### config.mk
export PLATFORM = ihp-sg13g2
export DESIGN_NAME = uart_rx_bram_wr
export DESIGN_NICKNAME = d
export VERILOG_FILES = /design/src/rtl/uart_pkg.sv /design/src/rtl/uart_baud_tick.sv /design/src/rtl/uart_rx_bram_wr.sv
export SDC_FILE = /design/constraint.sdc
export NUM_CORES = 1
export LEC_CHECK = 0
export BUFFER_PORTS_ARGS = -buffer_cell sg13g2_buf_4
export CAP_MARGIN = 20
export CORE_MARGIN = 30
export CORE_UTILIZATION = 41
export CTS_BUF_LIST = sg13g2_buf_8 sg13g2_buf_16
export CTS_CLUSTER_DIAMETER = 40
export CTS_CLUSTER_SIZE = 4
export DETAILED_ROUTE_END_ITERATION = 8
export GPL_TIMING_DRIVEN = 0
export PLACE_DENSITY = 0.69
export SYNTH_ARGS = -nofsm -noshare
export SYNTH_HDL_FRONTEND = slang
export SYNTH_SLANG_ARGS = --single-unit
### constraint.sdc
create_clock -name sys_clk -period 1.4 [get_ports sys_clk]
set_input_delay 0.28 -clock sys_clk [delete_from_list [all_inputs] [get_ports sys_clk]]
set_output_delay 0.28 -clock sys_clk [all_outputs]
set_load 0.01 [all_outputs]
### src/rtl/uart_pkg.sv
// Shared UART definitions: FSM state encodings, default line constants and bit-period math.
// Used by both the rx front end and the baud tick generator.
`ifndef UART_PKG_SV
`define UART_PKG_SV

`define UART_BIT_CYC(clk_hz, baud) ((clk_hz) / (baud))

package uart_pkg;

  localparam int unsigned DEF_CLK_FREQ = 100_000_000;
  localparam int unsigned DEF_BAUD     = 115_200;

  typedef enum logic [2:0] {
    ST_IDLE   = 3'd0,
    ST_START  = 3'd1,
    ST_DATA   = 3'd2,
    ST_PARITY = 3'd3,
    ST_STOP   = 3'd4
  } uart_state_e;

  function automatic int unsigned bit_cyc(input int unsigned clk_hz, input int unsigned baud);
    return `UART_BIT_CYC(clk_hz, baud);
  endfunction

endpackage

`endif

### src/rtl/uart_baud_tick.sv
// Bit-period counter 0..BIT_CYC-1 with synchronous clear; flags the half-bit and last-cycle counts.
// Zero latency (flags decode the current count); no backpressure, free-running unless cleared.
module uart_baud_tick
  import uart_pkg::*;
#(
  parameter int unsigned BIT_CYC = bit_cyc(DEF_CLK_FREQ, DEF_BAUD)
) (
  input  logic clk_i,
  input  logic rst_i,
  input  logic clr_i,
  output logic half_o,
  output logic full_o
);

  localparam int unsigned    CW   = (BIT_CYC > 2) ? $clog2(BIT_CYC) : 1;
  localparam logic [CW-1:0]  HALF = CW'(BIT_CYC / 2);
  localparam logic [CW-1:0]  LAST = CW'(BIT_CYC - 1);

  logic [CW-1:0] cnt_q, cnt_d;

  always_comb begin
    cnt_d = cnt_q + CW'(1);
    if (clr_i || (cnt_q == LAST)) cnt_d = '0;
  end

  always_ff @(posedge clk_i or posedge rst_i) begin
    if (rst_i) cnt_q <= '0;
    else       cnt_q <= cnt_d;
  end

  assign half_o = (cnt_q == HALF);
  assign full_o = (cnt_q == LAST);

endmodule

### src/rtl/uart_rx_bram_wr.sv
// UART 8N1 receiver writing each good byte to a BRAM port at an auto-incrementing address (8E1 when UART_RX_PARITY_EN is defined).
// Latency: bram_we one cycle after the mid-stop-bit sample; no backpressure, the BRAM port must accept every strobe.
module uart_rx_bram_wr
  import uart_pkg::*;
#(
  parameter int unsigned CLK_FREQ = DEF_CLK_FREQ,
  parameter int unsigned BAUD     = DEF_BAUD,
  parameter int unsigned ADDR_W   = 4
) (
  input  logic              sys_clk,
  input  logic              sys_rst,
  input  logic              rx,
  output logic              bram_we,
  output logic [ADDR_W-1:0] bram_addr,
  output logic [7:0]        bram_din,
  output logic              frame_err,
  output logic [ADDR_W:0]   byte_cnt
);

  localparam int unsigned   BIT_CYC = bit_cyc(CLK_FREQ, BAUD);
  localparam logic [ADDR_W:0] CNT_MAX = (ADDR_W+1)'(2 ** ADDR_W);

  logic              rx_meta_q, rx_s_q, rx_prev_q;
  uart_state_e       state_q, state_d;
  logic [2:0]        bit_idx_q, bit_idx_d;
  logic [7:0]        shift_q, shift_d;
  logic              we_q, we_d;
  logic              ferr_q, ferr_d;
  logic [ADDR_W-1:0] addr_q, addr_d;
  logic [7:0]        din_q, din_d;
  logic [ADDR_W-1:0] wr_ptr_q, wr_ptr_d;
  logic [ADDR_W:0]   cnt_q, cnt_d;
  logic              tick_clr, tick_half, tick_full;
  logic              frame_ok;

  uart_baud_tick #(.BIT_CYC(BIT_CYC)) u_baud_tick (
    .clk_i  (sys_clk),
    .rst_i  (sys_rst),
    .clr_i  (tick_clr),
    .half_o (tick_half),
    .full_o (tick_full)
  );

`ifdef UART_RX_PARITY_EN
  logic par_q, par_d;
  // Even parity: data bits plus parity bit must XOR to zero.
  assign frame_ok = rx_s_q && !(^shift_q ^ par_q);
`else
  assign frame_ok = rx_s_q;
`endif

  always_comb begin
    state_d   = state_q;
    bit_idx_d = bit_idx_q;
    shift_d   = shift_q;
    we_d      = 1'b0;
    ferr_d    = 1'b0;
    addr_d    = addr_q;
    din_d     = din_q;
    wr_ptr_d  = wr_ptr_q;
    cnt_d     = cnt_q;
    tick_clr  = 1'b0;
`ifdef UART_RX_PARITY_EN
    par_d     = par_q;
`endif
    case (state_q)
      ST_IDLE: begin
        if (rx_prev_q && !rx_s_q) begin
          state_d  = ST_START;
          tick_clr = 1'b1;
        end
      end
      ST_START: begin
        // Re-aligning the counter at half a bit puts every later full tick mid-bit.
        if (tick_half) begin
          if (rx_s_q) begin
            state_d = ST_IDLE;
          end else begin
            state_d   = ST_DATA;
            tick_clr  = 1'b1;
            bit_idx_d = 3'd0;
          end
        end
      end
      ST_DATA: begin
        if (tick_full) begin
          shift_d   = {rx_s_q, shift_q[7:1]};
          bit_idx_d = bit_idx_q + 3'd1;
          if (bit_idx_q == 3'd7) begin
`ifdef UART_RX_PARITY_EN
            state_d = ST_PARITY;
`else
            state_d = ST_STOP;
`endif
          end
        end
      end
`ifdef UART_RX_PARITY_EN
      ST_PARITY: begin
        if (tick_full) begin
          par_d   = rx_s_q;
          state_d = ST_STOP;
        end
      end
`endif
      ST_STOP: begin
        // Leave at mid stop bit so a back-to-back start edge is not missed.
        if (tick_full) begin
          state_d = ST_IDLE;
          if (frame_ok) begin
            we_d     = 1'b1;
            addr_d   = wr_ptr_q;
            din_d    = shift_q;
            wr_ptr_d = wr_ptr_q + ADDR_W'(1);
            if (cnt_q != CNT_MAX) cnt_d = cnt_q + (ADDR_W+1)'(1);
          end else begin
            ferr_d = 1'b1;
          end
        end
      end
      default: state_d = ST_IDLE;
    endcase
  end

  always_ff @(posedge sys_clk or posedge sys_rst) begin
    if (sys_rst) begin
      rx_meta_q <= 1'b1;
      rx_s_q    <= 1'b1;
      rx_prev_q <= 1'b1;
      state_q   <= ST_IDLE;
      bit_idx_q <= 3'd0;
      shift_q   <= 8'd0;
      we_q      <= 1'b0;
      ferr_q    <= 1'b0;
      addr_q    <= '0;
      din_q     <= 8'd0;
      wr_ptr_q  <= '0;
      cnt_q     <= '0;
`ifdef UART_RX_PARITY_EN
      par_q     <= 1'b0;
`endif
    end else begin
      rx_meta_q <= rx;
      rx_s_q    <= rx_meta_q;
      rx_prev_q <= rx_s_q;
      state_q   <= state_d;
      bit_idx_q <= bit_idx_d;
      shift_q   <= shift_d;
      we_q      <= we_d;
      ferr_q    <= ferr_d;
      addr_q    <= addr_d;
      din_q     <= din_d;
      wr_ptr_q  <= wr_ptr_d;
      cnt_q     <= cnt_d;
`ifdef UART_RX_PARITY_EN
      par_q     <= par_d;
`endif
    end
  end

  assign bram_we   = we_q;
  assign frame_err = ferr_q;
  assign bram_addr = addr_q;
  assign bram_din  = din_q;
  assign byte_cnt  = cnt_q;

endmodule

[Yosys cells after proc, flatten, opt, wreduce, memory -nomap -nowiden]
Cells that the tools add are included.
Storage, ports and cells
  register bits: 50
  latch bits: 0
  bits in writable memories: 0
  ROM bits: 0
  bits of input ports: 3
  output and inout port bits: 19
  logic and storage cells: 61
  memories: 0
Operators by class
  add/subtract/negate cells: 4
  $mul: 0
  divide/modulo/power cells: 0
  magnitude comparators: 0
  equal/unequal tests: 13
  shifts and indexed selects: 0
  mux-type cells: 21
  bitwise operators: 0
  reductions and logical operators: 10
Operators by type and width (count)
  3-bit 2-to-1 mux: 8
  2-bit != test, second input constant: 6
  3-bit one-hot mux with 4 select lines: 1
  10-bit by 1-bit adder with 10-bit output, second input constant: 1
  10-bit == test, second input constant: 1
  10-bit by 9-bit == test with 1-bit output, second input constant: 1
  10-bit 2-to-1 mux: 1
  1-bit 2-to-1 mux: 8
  4-bit AND reduction: 2
  3-bit == test, second input constant: 2
  3-bit one-hot mux with 2 select lines: 1
  5-bit by 1-bit adder with 5-bit output, second input constant: 1
  5-bit != test, second input constant: 1
  5-bit AND reduction: 1
  4-bit by 1-bit adder with 4-bit output, second input constant: 1
  3-bit by 1-bit adder with 3-bit output, second input constant: 1
  3-bit by 1-bit == test with 1-bit output, second input constant: 1
  3-bit by 2-bit == test with 1-bit output, second input constant: 1
  3-bit zero test: 1
  3-bit AND reduction: 1
  2-bit 2-to-1 mux: 1
  1-bit one-hot mux with 2 select lines: 1
  2-bit AND reduction: 1
  2-bit nonzero test: 1
  other kinds (3): 3

[Longest topological paths before layout]
Gate-level depths: netlist (run 1).
  word-level depth: 6
  depth in mapped cells: 6
  gate-level depth less buffers: 5

[By module]
From an unflattened synthesis (run 1), not the netlist that was laid out.
Second synthesis, totals
  cells, all modules: 186
  area, all modules: 3998.8 sq um
Modules (own cells, without submodules)
  uart_rx_bram_wr: times used 1, cells an instance 132, area an instance 3089.8 sq um, sequential area each 1959.6 sq um
  uart_baud_tick: times used 1, cells an instance 54, area an instance 909.0 sq um, sequential area each 489.9 sq um

[Least setup slack after synthesis (run 1)]
OpenSTA, ideal clock, no wires.
  path kind: register to register
  start: reg u_baud_tick.cnt_q[0]
  end: reg cnt_q[0] (netlist: byte_cnt[0])
  library setup time: 0.122 ns
  arrival time: 1.011 ns
  required time: 1.278 ns
  path slack: 0.267 ns
  cell stages (with the launch flop): 7
  buffers on the path: 2
  period minus slack after synthesis: 1.133 ns
  path through: dfrbpq_1 nand2_2 or4_1 nor4_2 buf_8 buf_8 mux2_1
Between the ends
  word-level cells in the longest chain between the ends: 2
Ends and longest elaborated chain
  start: declaration: line uart_baud_tick.sv:19  | logic [CW-1:0] cnt_q, cnt_d;
  start signal: assignment: line uart_baud_tick.sv:28  | else cnt_q <= cnt_d;
  10-bit == test: line uart_baud_tick.sv:32  | assign full_o = (cnt_q == LAST);
  4-bit AND reduction (no source line)
  end signal: assignment: line uart_rx_bram_wr.sv:154  | cnt_q <= cnt_d;
  end: declaration: line uart_rx_bram_wr.sv:32  | logic [ADDR_W:0] cnt_q, cnt_d;
Every way passes these cells.
A chain may end at the register's enable or synchronous reset.

[Worst setup path in the final report (run 1)]
  start: reg u_baud_tick.cnt_q[1]
  end: reg din_q[7] (netlist: bram_din[7])
Between the ends
  word-level cells in the longest chain between the ends: 2
Ends and longest elaborated chain
  10-bit == test: line uart_baud_tick.sv:32
  3-bit AND reduction (no source line)
  end signal: assignment: line uart_rx_bram_wr.sv:152  | din_q <= din_d;
  end: declaration: line uart_rx_bram_wr.sv:30  | logic [7:0] din_q, din_d;
Every way passes these cells.

==> metrics.txt, run 1 <==
R2R setup slack=90 ps; peak supply drop=5.546 mV; placed cells=216; largest family of logic cells by synthesized area=simple AND/OR/NAND/NOR gates; worst r2r src=u_baud_tick.cnt_q[1]$_DFF_PP0_; Total Routing Usage GR=0.03394; total power=0.003253 W; outcome=finished clean; CTS tree=done; Hold Crit Start=rx_meta_q$_DFF_PP1_; max-fanout violation count=0; worst r2r dst=bram_din[7]$_DFFE_PP0P_; synth warn=1; dpl ws=-337.3 ps; crit path DAT=1370 ps; Die Span Y=158.8 um; slowest stage delay, CP=210 ps; Placed Area=0.004394 mm2; CTS H-tree depth=3; Seq/Total Area, Yosys=0.6120; final net count=236; layout cell share with drive strength beyond 1=0.2321; Tightest Hold Check Type=flip-flop to flip-flop; sequential share of power=0.661; Yosys top cell area share=0.6120; fin cells=237; final hold vios=0; sequential cell area=0.002457 mm2; r2r worst-path depth=8; clock buffer depth=2; post-synth design cell area=0.004003 mm2; Die W=158.8 um; Seq cells post-synth=50; Layout fillers=554; syn_nets=186; Area Growth Syn to Fin=18.59%; Worst Hold End=frame_ok$_DFF_PP1_; core box area=0.009671 mm2; f_max=0.7638 GHz; drt pass-1 iters=4; worst skew pair latency=180 ps; Routed WL per cell=25.98 um; Simple-Gate Fraction of Synth Area=0.1704; Detail Route Antenna Nets=0; Synth area leaders=dfrbpq_1, mux2_1, xnor2_1, nor2_1, nand2_1; CTS clk-pin slew, worst paths=30 ps; setup slack after layout=90.72 ps; post-synthesis mux area share=0.09248; Num CTS Buffers=9; clock skew=2.752 ps; post-synthesis compound-gate area fraction=0.03988; # DRC=0; RePlAce Congestion=0.5079; Internal=0.002676 W; Lkg Pwr=335.2 nW; Power Density=685.3 mW/mm2; cell mode on critical path=buf_8; Crit Path Class=flip-flop to flip-flop; Psw=0.0005761 W; Worst slew margin=0.9010; top_reg_cell synth=dfrbpq_1; post-synthesis cell type count=29; max-cap violations=0; Worst Setup End Kind=flip-flop; XOR/XNOR Fraction of Synth Area=0.05802; CP required=1460 ps; most frequent cells in the layout=dfrbpq_1, buf_4, nor2_1, mux2_1, buf_1; hold_buf cts=0; mean area per synthesized cell=21.87 um2; Routed Wire Length=6.157 mm; I/O pins=22; CP startpoint kind=flip-flop; first-pass GRT wire length=9.583 mm; initial cell density of the core=0.4139; worst hold path stage count=0; final setup fails=0; # Taps=0; Root Driver=buf_8; pin count of the biggest net entering global routing=9; footprint of the multi-input gates=0.001466 mm2; Design Area, Final=0.004746 mm2; Switching Share=0.1771; grt total ovfl=0; # diodes=0; initial antenna violation count=0; Die ar.=0.02522 mm2; crit path max fanout=8; period utilization=0.9352; num rows=26; Logic pwr share=0.082; Port-buffer cells=21; DR vias/cell=6.008; Clock Sinks=50; Via Count=1424; worst-margin pin slew=248.2 ps; 1st-iter DRT viols=87; commonest non-fill, non-tap cell in the layout=dfrbpq_1; Slowest-stage cell, CP=dfrbpq_2; vias in the first global route=1483; cell taking the most area after synthesis=dfrbpq_1; minimum clock period=1309 ps; Post-Synthesis Cells=183; WHS=192.7 ps; critical path, cell by cell=nand2_2, or4_1, nor4_2, buf_8, buf_8, buf_8, buf_8, mux2_1; Clk pwr share=0.258; Post-DP HPWL=4.493 mm; final slew viol count=0
## through the flow
stage / setup TNS (ps) / utilization
2_1_floorplan: 0 / -
3_3_place_gp: -17000 / 0.4454
3_5_place_dp: -2716 / 0.4544
4_1_cts: -54.71 / 0.4842
5_1_grt: -9.562 / 0.4908
6_report: 0 / 0.4908
## how the worst max path moves through the flow
stage                                   start                              to  slack [ps]  cells past startpoint
4_1_cts                    frame_ok$_DFF_PP1_  u_baud_tick.cnt_q[5]$_DFF_PP0_         -10                      7
3_5_place_dp   u_baud_tick.cnt_q[0]$_DFF_PP0_         bram_din[4]$_DFFE_PP0P_        -340                      8
6_report       u_baud_tick.cnt_q[1]$_DFF_PP0_         bram_din[7]$_DFFE_PP0P_          90                      8
2_1_floorplan                         sys_rst        bit_idx_q[0]$_DFFE_PP0P_          40                      1
5_1_grt        u_baud_tick.cnt_q[0]$_DFF_PP0_  u_baud_tick.cnt_q[5]$_DFF_PP0_         -10                      8
3_3_place_gp                          sys_rst         byte_cnt[2]$_DFFE_PP0P_        -350                      2
## state kept, by name (all words and copies together), names as in the netlist, 3 cells and up
name	flops
u_baud_tick.cnt_q	10
byte_cnt	5
wr_ptr_q	4
bram_din	8
bram_addr	4
shift_q	8
state_q	3
bit_idx_q	3
## metal layers
| metal | wire, um | track usage |
|---|---|---|
| Metal3 | 2714 | 0.05543 |
| Metal4 | 47 | 0 |
| Metal2 | 3395 | 0.08339 |
| Metal5 | 0 | 0 |
## worst max-delay path: cells and delay by family (launching register included)
kind                   cells  cell delay, ps
and+or+nand+nor            3             470
buffers and inverters      4             350
DFF                        1             210
muxes                      1             160
## power groups by stage
stage               sequential [W]  clock [W]  combinational [W]
finish                     0.00215   0.000838           0.000265
detailed placement         0.00216          0           0.000239
CTS                        0.00215   0.000857           0.000243
global route               0.00216   0.000913           0.000294
global placement           0.00217          0           0.000219
floorplan                  0.00215          0           0.000189
## area by class of cell
cell class | instances | share of cell area
inverters | 8 | 0.009174
repair buffers | 39 | 0.09901
clock buffers | 9 | 0.04472
plain buffers | 4 | 0.01376
clock inverters | 6 | 0.006881
multi-input cells | 121 | 0.3089
flip-flops and latches | 50 | 0.5176
## Yosys cell counts, drive strengths merged, types with 6 or more instances
cell type	count
nor4	6
nand2	13
a21oi	6
xnor2	10
inv	8
nor2	17
xor2	6
dfrbpq	50
nand2b	7
mux2	20
o21ai	6
## timing repair
item                                    in CTS  in global routing
endpoints found under the setup margin      21                 23
setup buffers                                3                  3
endpoints found under the hold margin        0                  0
pin swaps                                    3                  3
resized for setup                            7                  7
## kinds of logic (layout without fill, tap and decap cells)
kind of cell	Yosys count	count (layout)
buffers and inverters	12	66
AND/OR/NAND/NOR	69	69
flip-flops	50	50
AO/OA/AOI/OAI	16	16
multiplexers	20	20
XOR/XNOR	16	16
Note: power is estimated with default switching activity, not from simulation.
==> run 2: changes to the inputs <==
--- a/config.mk
+++ b/config.mk
@@ -5,6 +5,7 @@
 export SDC_FILE = /design/constraint.sdc
 export NUM_CORES = 1
 export LEC_CHECK = 0
+export ABC_AREA = 1
 export BUFFER_PORTS_ARGS = -buffer_cell sg13g2_buf_4
 export CAP_MARGIN = 20
 export CORE_MARGIN = 30
==> metrics.txt, run 2 <==
max-fanout violation count=0 (unchanged); I/O pins=22 (unchanged); Lkg Pwr=339.5 nW (+1.3%); Synth top cells by count=dfrbpq_1, nand2_1, inv_1, nor2_1, o21ai_1; Seq cells post-synth=50 (unchanged); Port-buffer cells=21 (unchanged); Metal4 Track Usage GR=0 (unchanged); 1st-iter DRT viols=78 (-10%); final net count=285 (+21%); drt pass-1 iters=4 (unchanged); period utilization=0.8826 (-0.05261); syn_nets=242 (+30%); # DRC=0 (unchanged); Metal3 Usage GRT=0.05257 (-0.002867); Yosys top cell area share=0.6067 (-0.005232); cell taking the most area after synthesis=dfrbpq_1; crit path DAT=1290 ps (-80 ps); Die W=159.2 um (+0.27%); CTS clk-pin slew, worst paths=30 ps (about the same); clock buffer depth=2 (unchanged); Metal2 Use GR=0.08571 (+0.002317); clock skew=2.478 ps (-0.2746 ps); Area Growth Syn to Fin=15.60%; Worst Setup End Kind=flip-flop; DR vias/cell=5.605 (-6.7%); CTS tree=done; Routed Wire Length=6.100 mm (-0.93%); vias in the first global route=1679 (+13%); Tightest Hold Check Type=flip-flop to flip-flop; Die ar.=0.02535 mm2 (+0.54%); Placed Area=0.004422 mm2 (+0.62%); top_reg_cell synth=dfrbpq_1; core box area=0.009718 mm2 (+0.49%); synth warn=1 (unchanged); GRT busiest layer=Metal2; Root Driver=buf_8; Die Span Y=159.2 um (+0.27%); Synth area leaders=dfrbpq_1, nand2_1, o21ai_1, inv_1, nor2_1; count leader, synth=dfrbpq_1; Power Density=732.9 mW/mm2 (+7.0%); mean area per synthesized cell=16.89 um2 (-23%); RSZ-0062 raised after global routing=false; Post-Synthesis Cells=239 (+31%); minimum clock period=1236 ps (-73.66 ps); CTS H-tree depth=3 (unchanged); Num CTS Buffers=9 (unchanged); hold_buf cts=0 (unchanged); final slew viol count=0 (unchanged); post-synth design cell area=0.004037 mm2 (+0.86%); post-cts resize count=0 (-7); Seq/Total Area, Yosys=0.6067 (-0.005232); outcome=finished clean; Crit Path Class=flip-flop to flip-flop; post-synthesis cell type count=23 (-21%); max-cap violations=0 (unchanged); CP required=1460 ps (about the same); # diodes=0 (unchanged); initial antenna violation count=0 (unchanged); Via Count=1603 (+13%); commonest non-fill, non-tap cell in the layout=dfrbpq_1; num rows=26 (unchanged); crit path max fanout=8 (unchanged); CP startpoint kind=flip-flop; first-pass GRT wire length=9.986 mm (+4.2%); # Taps=0 (unchanged); Worst slew margin=0.9032 (+0.002203); postcts setup bufs=0 (-3); Biggest register=u_baud_tick.cnt_q; most frequent cells in the layout=dfrbpq_1, nand2_1, inv_1, nor2_1, buf_4; final setup fails=0 (unchanged); Clock Sinks=50 (unchanged); peak supply drop=5.789 mV (+4.4%); Detail Route Antenna Nets=0 (unchanged); initial cell density of the core=0.4154 (+0.001538); number of flip-flops in the largest register=10 (unchanged); Fin Setup TNS=0 ps (unchanged); placed cells=271 (+25%); final hold vios=0 (unchanged); f_max=0.8093 GHz (+6.0%); Design Area, Final=0.004667 mm2 (-1.7%); grt total ovfl=0 (unchanged); Layout fillers=568 (+2.5%); Post-DP HPWL=4.630 mm (+3.1%); WHS=192.0 ps (-0.6440 ps); layout cell share with drive strength beyond 1=0.1643 (-0.06773); fin cells=286 (+21%); worst skew pair latency=170 ps (about the same); pin count of the biggest net entering global routing=9 (unchanged); Routed WL per cell=21.33 um (-18%); worst-margin pin slew=242.7 ps (-5.522 ps); RePlAce Congestion=0.4912 (-3.3%); Total Routing Usage GR=0.03364 (-0.0003008)
-- run 2: changes by cell type in the layout (fill, tap and decap cells not counted), moves of 6 or more --
| cell | before | now |
|---|---|---|
| nor2_1 | 17 | 23 |
| nand2_1 | 9 | 48 |
| nand3_1 | 5 | 13 |
| inv_1 | 14 | 37 |
| o21ai_1 | 6 | 20 |
| nor3_1 | 3 | 10 |
| mux2_1 | 16 | 3 |
-- run 2: critical path, stage by stage (launching register included) --
cell	delay, ps
dfrbpq_1	230
nand2_2	90
nor2_2	70
nand2_1	70
nor2b_2	100
nand2_2	100
buf_4	110
buf_1	150
nor2_1	110
nand2_1	70
nand2_1	30
-- run 2: routing by layer --
layer	vias to the layer above	routed length [um]
Metal5	-	0
Metal3	10	2616
Metal1	888	-
Metal2	705	3468
Metal4	0	15
-- run 2: layout make-up --
class / count / area (um2) / area share
buffer: 3 / 30.84 / 0.006610
clock buffer: 9 / 212.3 / 0.04549
clock inverter: 6 / 32.66 / 0.006998
inverter: 33 / 183.3 / 0.03927
multi-input combinational: 153 / 1374 / 0.2943
sequential: 50 / 2449 / 0.5249
timing repair buffer: 32 / 384.7 / 0.08243
-- run 2: cells by family after synthesis --
logic type / after synthesis / synth area share
muxes: 3 / 0.01348
buffers and inverters: 36 / 0.05303
AOI/OAI and AO/OA: 27 / 0.06067
DFF: 50 / 0.6067
xor gates and xnor gates: 8 / 0.02876
and+or+nand+nor: 115 / 0.2373
-- run 2: per-stage QoR --
stage                 util  setup slack (ps)  power (W)
detailed placement  0.4550             175.3   0.002598
CTS                 0.4802             156.1   0.003437
global route        0.4802             27.47   0.003560
finish              0.4802             164.4   0.003420
global placement    0.4468            -344.6   0.002581
floorplan                -             37.58   0.002508
-- run 2: path summary, 6_finish.rpt --
kind / start / end / slack, ps / cells after the start
min in group asynchronous: sys_rst / shift_q[0]$_DFFE_PP0P_ / 430 / 3
min reg2reg: rx_meta_q$_DFF_PP1_ / frame_ok$_DFF_PP1_ / 190 / 0
max in group asynchronous: sys_rst / bram_addr[3]$_DFFE_PP0P_ / 400 / 5
max: u_baud_tick.cnt_q[5]$_DFF_PP0_ / wr_ptr_q[1]$_DFFE_PP0P_ / 160 / 10
min: rx_meta_q$_DFF_PP1_ / frame_ok$_DFF_PP1_ / 190 / 0
max reg2reg: u_baud_tick.cnt_q[5]$_DFF_PP0_ / wr_ptr_q[1]$_DFFE_PP0P_ / 160 / 10
-- run 2: power breakdown --
| part | switching [W] | total, W | internal, W |
|---|---|---|---|
| sequential | 0.0000805 | 0.00220 | 0.00212 |
| clock | 0.000353 | 0.000840 | 0.000486 |
| combinational | 0.000236 | 0.000379 | 0.000143 |
| total | 0.000670 | 0.00342 | 0.00275 |
==> run 3: changes to the inputs <==
--- a/config.mk
+++ b/config.mk
@@ -9,13 +9,13 @@
 export BUFFER_PORTS_ARGS = -buffer_cell sg13g2_buf_4
 export CAP_MARGIN = 20
 export CORE_MARGIN = 30
-export CORE_UTILIZATION = 41
+export CORE_UTILIZATION = 45
 export CTS_BUF_LIST = sg13g2_buf_8 sg13g2_buf_16
 export CTS_CLUSTER_DIAMETER = 40
 export CTS_CLUSTER_SIZE = 4
 export DETAILED_ROUTE_END_ITERATION = 8
 export GPL_TIMING_DRIVEN = 0
-export PLACE_DENSITY = 0.69
+export PLACE_DENSITY = 0.74
 export SYNTH_ARGS = -nofsm -noshare
 export SYNTH_HDL_FRONTEND = slang
 export SYNTH_SLANG_ARGS = --single-unit
==> metrics.txt, run 3 (synthesis gave the netlist of run 2 again) <==
outcome=finished clean; CTS tree=done; RePlAce Congestion=0.4912 (unchanged); final setup fails=0 (unchanged); GRT busiest layer=Metal2; final net count=285 (unchanged); RSZ-0062 raised after global routing=false; f_max=0.8076 GHz (-0.21%); Clock Sinks=50 (unchanged); postcts setup bufs=0 (unchanged); sequential cell area=0.002449 mm2 (unchanged); Metal3 Usage GRT=0.05855 (+0.005981); Slowest-stage cell, CP=dfrbpq_1; peak supply drop=9.578 mV (+65%); Worst Setup End Kind=flip-flop; Metal2 Use GR=0.1018 (+0.01609); pin count of the biggest net entering global routing=9 (unchanged); worst r2r dst=wr_ptr_q[1]$_DFFE_PP0P_; Root Driver=buf_8; clock buffer depth=2 (unchanged); Die ar.=0.02394 mm2 (-5.6%); crit path max fanout=8 (unchanged); Port-buffer cells=21 (unchanged); num rows=24 (-7.7%); Crit Path Class=flip-flop to flip-flop; post-cts resize count=0 (unchanged); Tightest Hold Check Type=flip-flop to flip-flop; r2r worst-path depth=10 (unchanged); Setup crit start=u_baud_tick.cnt_q[5]$_DFF_PP0_; Total Routing Usage GR=0.03885 (+0.005209); number of flip-flops in the largest register=10 (unchanged); I/O pins=22 (unchanged); Fin Setup TNS=0 ps (unchanged); Metal4 WL post-DR=167 um (+1000%); total power=0.003415 W (-0.16%); Metal3 WL post-DR=2.739 mm (+4.7%); final hold vios=0 (unchanged); first-pass GRT wire length=10.62 mm (+6.3%); fin cells=286 (unchanged); max-fanout violation count=0 (unchanged); worst r2r src=u_baud_tick.cnt_q[5]$_DFF_PP0_; max-cap violations=0 (unchanged); Biggest register=u_baud_tick.cnt_q; minimum clock period=1238 ps (+2.618 ps); worst hold path stage count=0 (unchanged); clock skew=2.589 ps (+0.1110 ps); CP startpoint kind=flip-flop; Detail Route Antenna Nets=0 (unchanged); slowest stage delay, CP=220 ps (about the same); vias in the first global route=1721 (+2.5%); final slew viol count=0 (unchanged); initial cell density of the core=0.4730 (+0.05758); # diodes=0 (unchanged); placed cells=271 (unchanged); Final Util=0.5468 (+0.06656); Routed WL per cell=21.91 um (+2.7%); Metal4 Track Usage GR=0 (unchanged); Via Count=1649 (+2.9%); most frequent cells in the layout=dfrbpq_1, nand2_1, inv_1, nor2_1, buf_4; initial antenna violation count=0 (unchanged); cell mode on critical path=nand2_1; period utilization=0.8845 (+0.001870); grt total ovfl=0 (unchanged); Worst Hold End=frame_ok$_DFF_PP1_; Routed Wire Length=6.267 mm (+2.7%); worst-margin pin slew=261.1 ps (+18.45 ps); Power Density=731.7 mW/mm2 (-0.16%); Area Growth Syn to Fin=15.60% (unchanged); Worst slew margin=0.8959 (-0.007357); DR vias/cell=5.766 (+2.9%); Die W=154.7 um (-2.8%); commonest non-fill, non-tap cell in the layout=dfrbpq_1; 1st-iter DRT viols=96 (+23%); crit path DAT=1300 ps (about the same); CTS clk-pin slew, worst paths=30 ps (about the same); footprint of the multi-input gates=0.001374 mm2 (unchanged); drt pass-1 iters=4 (unchanged); CTS H-tree depth=3 (unchanged); # DRC=0 (unchanged); Num CTS Buffers=9 (unchanged); CP required=1460 ps (about the same); Post-DP HPWL=4.839 mm (+4.5%); Layout fillers=471 (-17%); critical path, cell by cell=nand2_2, nor2_2, nand2_1, nor2b_2, nand2_2, buf_4, buf_1, nor2_1, nand2_1, nand2_1; worst skew pair latency=170 ps (about the same); Metal2 WL=3.360 mm (-3.1%); # Taps=0 (unchanged); core box area=0.008535 mm2 (-12%); layout cell share with drive strength beyond 1=0.1643 (unchanged); R2R setup slack=160 ps (about the same); Die Span Y=154.7 um (-2.8%); Hold Crit Start=rx_meta_q$_DFF_PP1_; hold_buf cts=0 (unchanged); Lkg Pwr=265.9 nW (-22%)
-- run 3: area by class of cell --
class / instances / share of cell area
multi-input cells: 153 / 0.2943
inverters: 33 / 0.03927
plain buffers: 3 / 0.006610
repair buffers: 32 / 0.08243
clock buffers: 9 / 0.04549
flip-flops and latches: 50 / 0.5249
clock inverters: 6 / 0.006998
-- run 3: report_power, final --
part           total (W)  switching [W]  internal (W)
sequential       0.00220      0.0000825       0.00212
combinational   0.000385       0.000242      0.000143
clock           0.000826       0.000340      0.000486
total            0.00341       0.000664       0.00275
-- run 3: routing by layer --
layer,vias to the layer above,part of all wire
Metal5,-,0
Metal4,0,0.027
Metal3,33,0.44
Metal2,725,0.54
Metal1,891,-
-- run 3: stage by stage --
step	area (um2)	setup slack (ps)	hold WS, ps
3_3_place_gp	4342	-354.2	184.3
2_1_floorplan	4037	37.58	183.6
3_5_place_dp	4422	-10.67	184.2
5_1_grt	4667	18.15	195.6
6_report	4667	161.8	191.9
4_1_cts	4667	143.9	192.4
-- run 3: how the worst max path moves through the flow --
stage | endpoint | slack [ps] | cells past startpoint
floorplan | bit_idx_q[0]$_DFFE_PP0P_ | 40 | 1
global placement | wr_ptr_q[2]$_DFFE_PP0P_ | -350 | 2
detailed placement | bram_addr[0]$_DFFE_PP0P_ | -10 | 6
CTS | wr_ptr_q[1]$_DFFE_PP0P_ | 140 | 10
global route | wr_ptr_q[1]$_DFFE_PP0P_ | 20 | 10
finish | wr_ptr_q[1]$_DFFE_PP0P_ | 160 | 10
-- run 3: worst max-delay path, delay by kind of cell, from the launching register on --
kind | cells | cell delay [ps]
simple gates | 8 | 650
flops | 1 | 220
buf+inv | 2 | 250
